<file path="src/rtl/grid_clb_param.sv">
// Parametrised CLB tile: N BLEs, each a K-input LUT with bypassable FF, fed by a per-input crossbar over clb_I and registered BLE outputs.
// Latency: 0 cycles combinational mode, 1 cycle registered mode; config is a serial shift chain, ccff_tail registered. No backpressure: outputs gated to 0 until a correct-length load.
// Optional GRID_CLB_CE_EN adds a ce input that gates BLE flip-flop updates.
module grid_clb_param #(
    parameter int K = 4,
    parameter int N = 2,
    parameter int I = 6
) (
    input  logic         clk,
    input  logic         reset,
    input  logic         cfg_en,
    input  logic         ccff_head,
    input  logic [I-1:0] clb_I,
`ifdef GRID_CLB_CE_EN
    input  logic         ce,
`endif
    output logic [N-1:0] clb_O,
    output logic         ccff_tail,
    output logic         cfg_done,
    output logic         cfg_err
);
    localparam int S        = $clog2(I + N);
    localparam int T        = 1 << K;
    localparam int BB       = T + 1 + K * S;
    localparam int CFG_BITS = N * BB;
    localparam int CW       = $clog2(CFG_BITS + 2);
    localparam logic [CW-1:0] CNT_FULL = CW'(CFG_BITS);
    localparam logic [CW-1:0] CNT_MAX  = CW'(CFG_BITS + 1);

    typedef enum logic [1:0] {
        ST_UNCONFIG,
        ST_LOADING,
        ST_ACTIVE,
        ST_ERROR
    } state_t;

    state_t                state;
    logic [CFG_BITS-1:0]   chain;
    logic [CW-1:0]         cnt;
    logic [N-1:0]          ff;
    logic [N-1:0]          lut_o;
    logic [I+N-1:0]        src;
    logic [S-1:0]          sel;
    logic [K-1:0]          idx;
    logic [T-1:0]          tbl;
    logic                  ff_upd;

`ifdef GRID_CLB_CE_EN
    assign ff_upd = ce;
`else
    assign ff_upd = 1'b1;
`endif

    // Feedback taps the registered FFs only, so the crossbar can never form a loop.
    always_comb begin
        src   = {ff, clb_I};
        sel   = '0;
        idx   = '0;
        tbl   = '0;
        lut_o = '0;
        for (int n = 0; n < N; n++) begin
            for (int k = 0; k < K; k++) begin
                sel    = chain[n*BB + T + 1 + k*S +: S];
                idx[k] = (int'(sel) < I + N) ? src[sel] : 1'b0;
            end
            tbl      = chain[n*BB +: T];
            lut_o[n] = tbl[idx];
        end
    end

    always_comb begin
        clb_O = '0;
        for (int n = 0; n < N; n++) begin
            if (state == ST_ACTIVE)
                clb_O[n] = chain[n*BB + T] ? ff[n] : lut_o[n];
        end
    end

    always_ff @(posedge clk) begin
        if (reset) begin
            chain     <= '0;
            ccff_tail <= 1'b0;
            ff        <= '0;
            cnt       <= '0;
            state     <= ST_UNCONFIG;
            cfg_done  <= 1'b0;
            cfg_err   <= 1'b0;
        end else begin
            if (cfg_en) begin
                chain     <= {chain[CFG_BITS-2:0], ccff_head};
                ccff_tail <= chain[CFG_BITS-1];
            end
            case (state)
                ST_LOADING: begin
                    if (cfg_en) begin
                        if (cnt != CNT_MAX)
                            cnt <= cnt + 1'b1;
                    end else if (cnt == CNT_FULL) begin
                        state    <= ST_ACTIVE;
                        cfg_done <= 1'b1;
                        cfg_err  <= 1'b0;
                    end else begin
                        state    <= ST_ERROR;
                        cfg_done <= 1'b0;
                        cfg_err  <= 1'b1;
                    end
                end
                default: begin
                    // Any new load restarts the count and drops the tile out of service.
                    if (cfg_en) begin
                        state    <= ST_LOADING;
                        cnt      <= CW'(1);
                        cfg_done <= 1'b0;
                        cfg_err  <= 1'b0;
                        ff       <= '0;
                    end else if (state == ST_ACTIVE && ff_upd) begin
                        ff <= lut_o;
                    end
                end
            endcase
        end
    end
endmodule
</file>
<file path="config.mk">
export PLATFORM = asap7
export DESIGN_NAME = grid_clb_param
export DESIGN_NICKNAME = d
export VERILOG_FILES = /design/src/rtl/grid_clb_param.sv
export SDC_FILE = /design/constraint.sdc
export NUM_CORES = 1
export LEC_CHECK = 0
export BUFFER_PORTS_ARGS = -buffer_cell BUFx2_ASAP7_75t_R
export CAP_MARGIN = 20
export CORE_ASPECT_RATIO = 1.75
export CORE_MARGIN = 1
export CORE_UTILIZATION = 29
export CORNER = TC
export DETAILED_ROUTE_END_ITERATION = 12
export PLACE_DENSITY_LB_ADDON = 0.25
export SLEW_MARGIN = 5
export SYNTH_ARGS = -nofsm -noshare
export SYNTH_HDL_FRONTEND = slang
export SYNTH_SLANG_ARGS = --single-unit
</file>
<file path="constraint.sdc">
# times in ps, capacitances in fF
create_clock -name clk -period 350 [get_ports clk]
set_input_delay 70 -clock clk [delete_from_list [all_inputs] [get_ports clk]]
set_output_delay 70 -clock clk [all_outputs]
set_load 2 [all_outputs]
</file>
== Word-level counts from Yosys, hierarchy flattened ==
Cells that the tools add are included.
Cells by class
  shift operators: 0
  reduce and logical (&&, ||, !) cells: 5
  equality and inequality tests: 6
  multiplexer cells: 41
  $lt $le $gt $ge: 10
  bitwise gates (word level): 1
  divide/modulo/power cells: 0
  add/sub/neg operators: 1
  multiply operators: 0
Operators by type and width (count)
  3-bit by 4-bit < comparator with 1-bit output, second input constant: 8
  1-bit binary-select mux with 3-bit select: 8
  6-bit two-way mux: 4
  1-bit two-way mux: 22
  4-bit by 5-bit < comparator with 1-bit output, second input constant: 2
  2-bit two-way mux: 5
  1-bit binary-select mux with 4-bit select: 2
  6-bit by 1-bit adder with 6-bit output, second input constant: 1
  6-bit == test, second input constant: 1
  6-bit != test, second input constant: 1
  2-bit AND reduction: 3
  2-bit != test, second input constant: 2
  2-bit nonzero test: 2
  2-bit by 1-bit == test with 1-bit output, second input constant: 1
  2-bit == test, second input constant: 1
  1-bit inverter: 1
Storage, ports and cells
  memories: 0
  logic and storage cells: 71
  input bits: 10
  flip-flop bits (word level): 71
  memory bits (writable): 0
  bits in latches: 0
  ROM bits: 0
  output and inout bits: 5

== Logic depth before layout (Yosys ltp) ==
Gate-level depths: netlist of run 1.
  depth after elaboration: 6
  gate-level depth with buffers: 8
  depth with buffers taken out: 7

== Least setup slack after synthesis of run 1 ==
No wires, ideal clock.
  path kind: in2out
  from: input clb_I[0]
  to: output clb_O[0]
  buffers on the path: 1
  path slack: -29.7 ps
  data arrival time: 309.7 ps
  stages: 8
  cells stage by stage: BUFx6f -> NAND2x1 -> OA211x2 -> AO21x2 -> OA211x2 -> AO33x2 -> OR3x1 -> OA221x2
On the way
  word-level cells in the longest chain between the ends: 6
  elaborated cells on any way between the ends: 12
Ends and longest elaborated chain
  from (decl): RTL line 13  | input logic [I-1:0] clb_I,
  1-bit binary-select mux with 3-bit select: RTL line 64  | idx[k] = (int'(sel) < I + N) ? src[sel] : 1'b0;
  1-bit two-way mux (not written as such): RTL line 64
  1-bit binary-select mux with 4-bit select (*): RTL line 67  | lut_o[n] = tbl[idx];
  1-bit two-way mux (not written as such) (*): RTL line 67
  1-bit two-way mux (*): RTL line 75  | clb_O[n] = chain[n*BB + T] ? ff[n] : lut_o[n];
  1-bit two-way mux (*): RTL line 74  | if (state == ST_ACTIVE)
  to (decl): RTL line 17  | output logic [N-1:0] clb_O,
Mark *: on every way between the ends. The rest lies on a longest branch, timed or not. The select of a mux whose other input is x is not followed.

== Worst setup path in the final report of run 1 ==
  from: register chain[50]
  to: output clb_O[1]
On the way
  word-level cells in the longest chain between the ends: 6
Ends and longest elaborated chain
  from (decl): RTL line 38  | logic [CFG_BITS-1:0] chain;
  from (signal assigned): RTL line 90  | chain <= {chain[CFG_BITS-2:0], ccff_head};
  1-bit binary-select mux with 3-bit select: RTL line 64
  1-bit two-way mux (not written as such): RTL line 64
  1-bit binary-select mux with 4-bit select: RTL line 67
  1-bit two-way mux (not written as such): RTL line 67
  1-bit two-way mux: RTL line 75
  1-bit two-way mux: RTL line 74
No other way between the ends. The select of a mux whose other input is x is not followed.

==> flow_summary.ini, run 1 <==
[run_status]
status = finished with violations
violations = negative setup slack

[cts]
htree_levels = 3
root_buffer = BUFx4
cts_made_buffers = 9
cts.sinks = 71
insertion_delay_ps = 65
cts.reportedPaths.clkPinSlew_ps = 24
hold_buffers = 0
tritoncts = done
cts.path.max_buffers = 2

[worst_setup_path]
cp.buffers_inverters = 2
critPathMaxStageDelay_ps = 60
critPathArrivalTime_ps = 397
crit_type = flip-flop to primary output
slowest_stage = DFFHQNx1
cp.required_ps = 280
rr_worst_depth = 11
crit_start = chain[50]
startpoint_type = flip-flop
path_delay_family = simple AND/OR/NAND/NOR gates
worstSetupEndpointType = primary output
reg2reg_from = chain[18]
path_cells = BUFx6f, AND2x4, OR4x1, AND2x4, AO21x1, AO33x2, OR3x1, OA221x2, BUFx6f
path_max_fanout = 7
cp.depth = 9

[sta]
period_share_pct = 133
drv_slew = 0
rsz0062_at_grt = true
setup_slack_ps = -117
worstMarginPinSlew_ps = 169
finalSetupViolations = 2
fmax_mhz = 2140
worst_hold_slack_ps = 24.9
hold_viol_final = 0
clock_skew_ps = 4.35
relSlewSlack_pct = 47.1
period_needed_ps = 467

[floorplan]
core_area_sq_um = 210
floorplan.io_pins = 15
dieArea_sq_um = 278
dieHeight_microns = 21.3
rows = 71
start_util_pct = 29.4
fp.dieW_microns = 13.0

[pwr]
powerDensity_nw_per_um2 = 8680
vdd_drop_max_mv = 3.31
total_leakage_power_uw = 0.0652

[grt]
grt_pass1_wl_microns = 2200
grt_max_degree = 62
overflow = 0
grt_pass1_vias = 4534
grt_usage_pct = 6.34

[yosys]
synthCells = 506
netlist-cell-type-count = 31
yosysSeqAreaShare_pct = 33.5
syn-cell-area_sq_um = 61.8
yosysWarnings = 1
synthFlopType = DFFHQNx1
ys_async_sr_fraction_pct = 0
syn_avg_cell_area_sq_um = 0.122
synth_nets = 516
synth_seq_cells = 71

[routing]
routed_wl_microns = 1400
ant_nets = 0
drc = 0
wl_per_cell_microns = 1.94
route.vias.total = 4577
drt_iter0_drc = 102
routed_via_density = 6.33
drtPass1Iterations = 4

[layout]
final_cells = 723
syn_to_final_growth_pct = 19.0
final_common_cell = NAND2x1
post-route-util_pct = 35.0
final_nets = 587
num_antenna_cells = 0
fillers = 1055
layout_common_cells = NAND2x1, OA211x2, DFFHQNx1
drive_gt1_share_pct = 43.0

[min_path]
hold_path_depth = 2
min_from = reset
hold_class = input port to flip-flop

[placement]
gp_congestion = 0.539
placed_cells = 701
port_buffers = 14
hpwl_microns = 1020

[job]
max-cap-violations = 0
-- path summary, 6_finish.rpt --
| path | slack [ps] | endpoint |
|---|---|---|
| setup / recovery | -117 | clb_O[1] |
| hold / removal | 25 | cfg_done |
| hold reg to reg | 67 | cfg_err |
| setup reg to reg | 19 | ff[0] |
-- Yosys cell counts (all sizes together) (3+ instances only) --
cell | count | area, sq um
OR3 | 25 | 2.19
BUF | 33 | 3.40
OAI21 | 6 | 0.700
OR4 | 10 | 1.02
NAND2 | 98 | 8.57
AND2 | 28 | 2.80
OA31 | 4 | 0.875
AND3 | 8 | 0.700
DFFHQN | 71 | 20.7
AOI21 | 5 | 0.583
NOR2 | 15 | 1.31
AND4 | 10 | 1.04
OR2 | 3 | 0.262
OA21 | 11 | 1.12
INV | 60 | 2.62
OA211 | 83 | 9.68
AO33 | 4 | 0.583
AO21 | 22 | 1.95
-- layer usage --
layer | GRT usage [%] | routed length, microns | part of all wire (%)
M7 | 0 | 0 | 0
M6 | 0 | 0 | 0
M5 | 2.61 | 52 | 3.7
M4 | 1.33 | 38 | 2.7
M3 | 15.4 | 845 | 60
M2 | 10.8 | 465 | 33
-- report_power, final --
part | total (uW) | internal [uW] | leakage (uW) | switching (uW)
combinational | 177 | 95.4 | 0.0465 | 82.0
sequential | 264 | 254 | 0.0160 | 9.96
clock | 197 | 111 | 0.00275 | 86.4
total | 638 | 460 | 0.0652 | 178
-- sequential cells by signal, indices dropped and copies added (netlist names) --
register	cells
chain	58
cnt	6
ff	2
state	2
ccff_tail	1
cfg_done	1
cfg_err	1
-- cell families (layout without fill, tap and decap cells) --
| family | Yosys count | in the layout | share of synthesized area [%] |
|---|---|---|---|
| compound gates | 142 | 142 | 27.1 |
| xor+xnor | 2 | 2 | 0.519 |
| buf+inv | 93 | 168 | 9.75 |
| flops | 71 | 71 | 33.5 |
| simple gates | 198 | 198 | 29.1 |
-- cell type report --
cell class / instances / area (sq um) / area share [%]
multi-input cells: 342 / 35.2 / 47.9
flip-flops and latches: 71 / 20.7 / 28.2
repair buffers: 93 / 8.78 / 11.9
well taps: 142 / 4.14 / 5.63
inverters: 60 / 2.62 / 3.57
clock buffers: 15 / 2.06 / 2.80
-- repair_timing --
item,CTS,global route
setup buffers,4,1
pin swaps,6,10
cloned,0,2
setup endpoints to repair,2,2
resized for setup,4,3
-- worst register-to-register path: cells and delay by family, from the launching register on --
family | cells | stage delay [ps]
flops | 1 | 57
compound gates | 4 | 108
buf+inv | 4 | 92
simple gates | 3 | 61
-- metrics by stage --
step | worst slack [ps] | setup TNS (ps) | total power [uW] | cell area [sq um]
floorplan | -24.2 | -48.3 | 408 | 62.1
finish | -117 | -231 | 638 | 73.5
global placement | -77.6 | -168 | 446 | 70.6
detailed placement | -80.0 | -172 | 448 | 70.6
CTS | -117 | -234 | 643 | 73.2
global route | -128 | -255 | 660 | 73.5
(Power assumes the default switching activity.)
==> run 2: changes to the inputs <==
Settings changed: BUFFER_PORTS_ARGS -buffer_cell BUFx2_ASAP7_75t_R to -buffer_cell BUFx4_ASAP7_75t_R, SLEW_MARGIN 5 to 20, TNS_END_PERCENT set to 50.
==> run 2 against run 1 <==
Critical path type unchanged. Setup slack gained 6.9 ps. The run still ends with negative setup slack unresolved. Core utilization shrank 0.49 points. Total power shrank 8.6%. Clock skew grew 0.11 ps. Die area is the same. First-iteration DRC count grew 2.0%. Final cell count shrank 1.4%. Cell area shrank 1.4%. Count of clock-buffer cells in the layout shrank 3. Clock power shrank 26%.
==> flow_summary.ini, run 2 (same netlist as run 1, synthesis figures left out) <==
[layout]
drive_gt1_share_pct = 41.9
regMostFlops = chain
fillers = 1037
final_nets = 579
syn_to_final_growth_pct = 17.3
post-route-util_pct = 34.5
largest_register_ffs = 58
final_cells = 713
top_regs = chain: 58 flops, cnt: 6 flops
layout_common_cells = NAND2x1, OA211x2, DFFHQNx1
final_common_cell = NAND2x1
num_antenna_cells = 0

[pwr]
total_leakage_power_uw = 0.0639
powerDensity_nw_per_um2 = 8050
power.switching_uw = 170
power_uw = 583
p_sw_share_pct = 29.2
vdd_drop_max_mv = 3.31
p_seq_share_pct = 45.3
power.internal_uw = 413
power_frac_comb_pct = 29.8
p_clk_share_pct = 24.9

[worst_setup_path]
reg2reg_from = ff[0]
rr_worst_depth = 10
worstSetupEndpointType = primary output
cp.required_ps = 280
startpoint_type = flip-flop
critPathMaxStageDelay_ps = 56
path_cells = BUFx6f, NAND2x1, OA211x2, AO21x1, OA211x2, AO33x2, OR3x1, OA221x2, BUFx6f
path_max_fanout = 8
critPathArrivalTime_ps = 390
r2r-end = ff[1]
r2r_slack_ps = 27
slowest_stage = DFFHQNx1
crit_type = flip-flop to primary output

[cts]
hold_buffers = 0
tritoncts = done
cts.sinks = 71
insertion_delay_ps = 64
cts.reportedPaths.clkPinSlew_ps = 22
root_buffer = BUFx4
htree_levels = 3
cts.path.max_buffers = 2
cts_made_buffers = 9

[sta]
worstMarginPinSlew_ps = 167
tns_ps = -217
drv_slew = 0
period_share_pct = 131
relSlewSlack_pct = 47.7
fmax_mhz = 2170
rsz0062_at_grt = true
finalSetupViolations = 2
setup_slack_ps = -110
period_needed_ps = 460
hold_viol_final = 0
clock_skew_ps = 4.46

[routing]
drt_iter0_drc = 104
route.vias.total = 4479
drtPass1Iterations = 4
ant_nets = 0
routed_wl_microns = 1280
routed_via_density = 6.28
drc = 0
wl_per_cell_microns = 1.80

[job]
max-cap-violations = 0

[placement]
port_buffers = 14
pre_cts_ws_ps = -84.7
hpwl_microns = 950
placed_cells = 696
gp_congestion = 0.511

[floorplan]
dieHeight_microns = 21.3
start_util_pct = 29.4
rows = 71
floorplan.io_pins = 15
core_area_sq_um = 210
fp.dieW_microns = 13.0
dieArea_sq_um = 278

[min_path]
min_from = reset
hold_path_depth = 2
hold_end = cfg_done
hold_class = input port to flip-flop

[grt]
grt_pass1_vias = 4408
grt_usage_pct = 5.98
grt_max_degree = 67
overflow = 0
grt_pass1_wl_microns = 2110

[run_status]
status = finished with violations
violations = negative setup slack
run 2: changes by cell type in the layout (fill, tap and decap cells not counted), sizes merged:
cell | before | now
INV | 60 | 61
BUF | 108 | 97
run 2: power groups by stage:
stage / Combinational (uW) / Clock, uW / Sequential [uW]
6_report: 174 / 145 / 264
5_1_grt: 182 / 157 / 265
3_3_place_gp: 171 / 0 / 274
3_5_place_dp: 172 / 0 / 274
4_1_cts: 173 / 149 / 265
2_1_floorplan: 134 / 0 / 273
run 2: how the worst max path moves through the flow:
stage	from	depth (start not counted)	slack (ps)	end
floorplan	clb_I[5]	8	-24	clb_O[0]
global placement	clb_I[2]	9	-84	clb_O[1]
detailed placement	clb_I[2]	9	-85	clb_O[0]
CTS	chain[21]	9	-115	clb_O[0]
global route	chain[47]	9	-123	clb_O[1]
finish	chain[50]	9	-110	clb_O[1]
run 2: critical path, delay by kind of cell, from the launching register on:
kind,cells,cell delay [ps]
AO/OA/AOI/OAI,5,185
buffers and inverters,2,42
AND/OR/NAND/NOR,2,41
flip-flops,1,56
run 2: area by class of cell:
class                      instances  area [sq um]  share of cell area, %
clock buffer                      12          1.27                   1.75
clock inverter                     1        0.0729                  0.101
inverter                          60          2.62                   3.62
multi-input combinational        342          35.2                   48.6
sequential                        71          20.7                   28.6
tap                              142          4.14                   5.71
timing repair buffer              85          8.43                   11.6
run 2: metal layers:
layer  global-route usage [%]  vias up  routed length, microns  part of all wire, %
M7                          0        -                       0                    0
M2                       11.2     2486                     460                   36
M3                       14.1       93                     751                   59
M6                          0        0                       0                    0
M5                       1.90        0                      30                  2.3
M4                       1.31       22                      38                  3.0
M1                          -     1878                       -                    -
run 2: timing repair:
item / 4_1_cts / 5_1_grt
setup buffers: 3 / 1
gates resized for setup: 4 / 2
setup endpoints to repair: 2 / 2
pin swaps: 10 / 4
run 2: per-stage QoR:
step	hold WS, ps	instance area, sq um
2_1_floorplan	64.6	62.1
3_3_place_gp	66.8	70.6
3_5_place_dp	68.4	70.6
4_1_cts	25.7	72.3
5_1_grt	25.0	72.5
6_report	29.3	72.5
==> run 3: changes to the inputs <==
Settings changed: BUFFER_PORTS_ARGS -buffer_cell BUFx4_ASAP7_75t_R to -buffer_cell BUFx2_ASAP7_75t_R, CELL_PAD_IN_SITES_DETAIL_PLACEMENT set to 1, CELL_PAD_IN_SITES_GLOBAL_PLACEMENT set to 1.
==> run 3 against run 2 <==
The run still ends with negative setup slack unresolved. Count of clock-buffer cells in the layout up 1. Critical path depth unchanged. Via count up 2.8%. Core utilization up 0.22 points. Die area unchanged. Clock skew down 0.33 ps. Hold slack worse by 3.6 ps. Cell area up 0.64%. Setup slack worse by 6.1 ps. Maximum frequency down 1.3%.
==> flow_summary.ini, run 3 (same netlist as run 1, synthesis figures left out) <==
[sta]
relSlewSlack_pct = 55.3
fmax_mhz = 2150
hold_viol_final = 0
drv_slew = 0
tns_ps = -230
rsz0062_at_grt = true
setup_slack_ps = -116
finalSetupViolations = 2
period_share_pct = 133
worstMarginPinSlew_ps = 143
clock_skew_ps = 4.12
period_needed_ps = 466

[run_status]
violations = negative setup slack
status = finished with violations

[floorplan]
floorplan.io_pins = 15
start_util_pct = 29.4
dieHeight_microns = 21.3
fp.dieW_microns = 13.0
dieArea_sq_um = 278
rows = 71
core_area_sq_um = 210

[grt]
busiest_layer = M3
grt_max_degree = 94
grt_util_m3_pct = 15.9
use_m2_pct = 11.1
grt_usage_pct = 6.46
grt_util_m4_pct = 1.22
overflow = 0
grt_pass1_wl_microns = 2260
grt_pass1_vias = 4600

[placement]
pre_cts_ws_ps = -77.5
gp_congestion = 0.546
port_buffers = 14
hpwl_microns = 1070
place_area_sq_um = 70.8

[cts]
root_buffer = BUFx4
cts.reportedPaths.clkPinSlew_ps = 24
cts.sinks = 71
cts_setup_buffers = 0
cts.path.max_buffers = 2
insertion_delay_ps = 64
tritoncts = done
hold_buffers = 0
cts_made_buffers = 9
htree_levels = 3

[job]
max-cap-violations = 0

[worst_setup_path]
slowest_stage = DFFHQNx1
crit_type = flip-flop to primary output
r2r-end = ff[0]
critPathArrivalTime_ps = 396
rr_worst_depth = 11
cp.required_ps = 280
r2r_slack_ps = 23
path_max_fanout = 8
startpoint_type = flip-flop
critPathMaxStageDelay_ps = 59
worstSetupEndpointType = primary output
reg2reg_from = chain[18]
path_cells = BUFx6f, AND2x4, OR4x1, AND2x4, AO21x1, AO33x2, OR3x1, OA221x2, BUFx6f

[min_path]
hold_end = cfg_done
hold_class = input port to flip-flop
min_from = reset
hold_path_depth = 2

[routing]
m3_length_microns = 866
routed_via_density = 6.41
wl_m4_microns = 34
ant_nets = 0
drt_iter0_drc = 149
drtPass1Iterations = 4
drt-m2-wl_microns = 473
route.vias.total = 4603
routed_wl_microns = 1430
drc = 0
wl_per_cell_microns = 1.99

[pwr]
total_leakage_power_uw = 0.0641
power_uw = 639
powerDensity_nw_per_um2 = 8750
vdd_drop_max_mv = 3.62

[layout]
largest_register_ffs = 58
final_common_cell = NAND2x1
final_nets = 581
top_regs = chain: 58 flops, cnt: 6 flops
regMostFlops = chain
layout_common_cells = NAND2x1, OA211x2, DFFHQNx1
num_antenna_cells = 0
syn_to_final_growth_pct = 18.1
design_area_sq_um = 72.9
post-route-util_pct = 34.7
drive_gt1_share_pct = 42.4
run 3: report_power, final:
group	total [uW]	internal [uW]	switching, uW	leakage, uW
logic	176	94.0	82.3	0.0453
registers	264	254	10.5	0.0160
clock network	198	107	91.0	0.00277
run 3: how the worst max path moves through the flow:
| stage | from | end | slack (ps) | cells after the start |
|---|---|---|---|---|
| 2_1_floorplan | clb_I[5] | clb_O[0] | -24 | 8 |
| 3_3_place_gp | clb_I[5] | clb_O[0] | -77 | 9 |
| 3_5_place_dp | clb_I[5] | clb_O[0] | -78 | 9 |
| 4_1_cts | chain[21] | clb_O[0] | -121 | 9 |
| 5_1_grt | chain[21] | clb_O[0] | -128 | 9 |
| 6_report | chain[21] | clb_O[0] | -116 | 9 |
run 3: layout make-up:
class / instances / area (sq um)
fill: 1272 / 137
multi-input combinational: 342 / 35.2
sequential: 71 / 20.7
timing repair buffer: 87 / 8.19
tap: 142 / 4.14
inverter: 60 / 2.62
clock buffer: 13 / 1.88
clock inverter: 3 / 0.219
run 3: timing repair:
| action | in CTS | in global routing |
|---|---|---|
| pin swaps | 3 | 1 |
| resized for setup | 2 | 1 |
| setup endpoints to repair | 2 | 2 |
run 3: critical path, delay by kind of cell (launching register included):
family / cells / cell delay (ps)
simple gates: 4 / 120
compound gates: 3 / 105
flops: 1 / 59
buf+inv: 2 / 46
run 3: routing by layer:
layer  share of wire [%]  vias to the layer above
M3                    61                       91
M6                     0                        0
M1                     -                     1885
M7                     0                        -
M2                    33                     2600
M5                   3.8                        0
M4                   2.4                       27
run 3: metrics by stage:
| step | hold slack, ps | instances |
|---|---|---|
| 5_1_grt | 24.1 | 718 |
| 2_1_floorplan | 64.6 | 506 |
| 3_5_place_dp | 69.0 | 702 |
| 6_report | 25.7 | 718 |
| 4_1_cts | 23.6 | 718 |
| 3_3_place_gp | 66.3 | 702 |
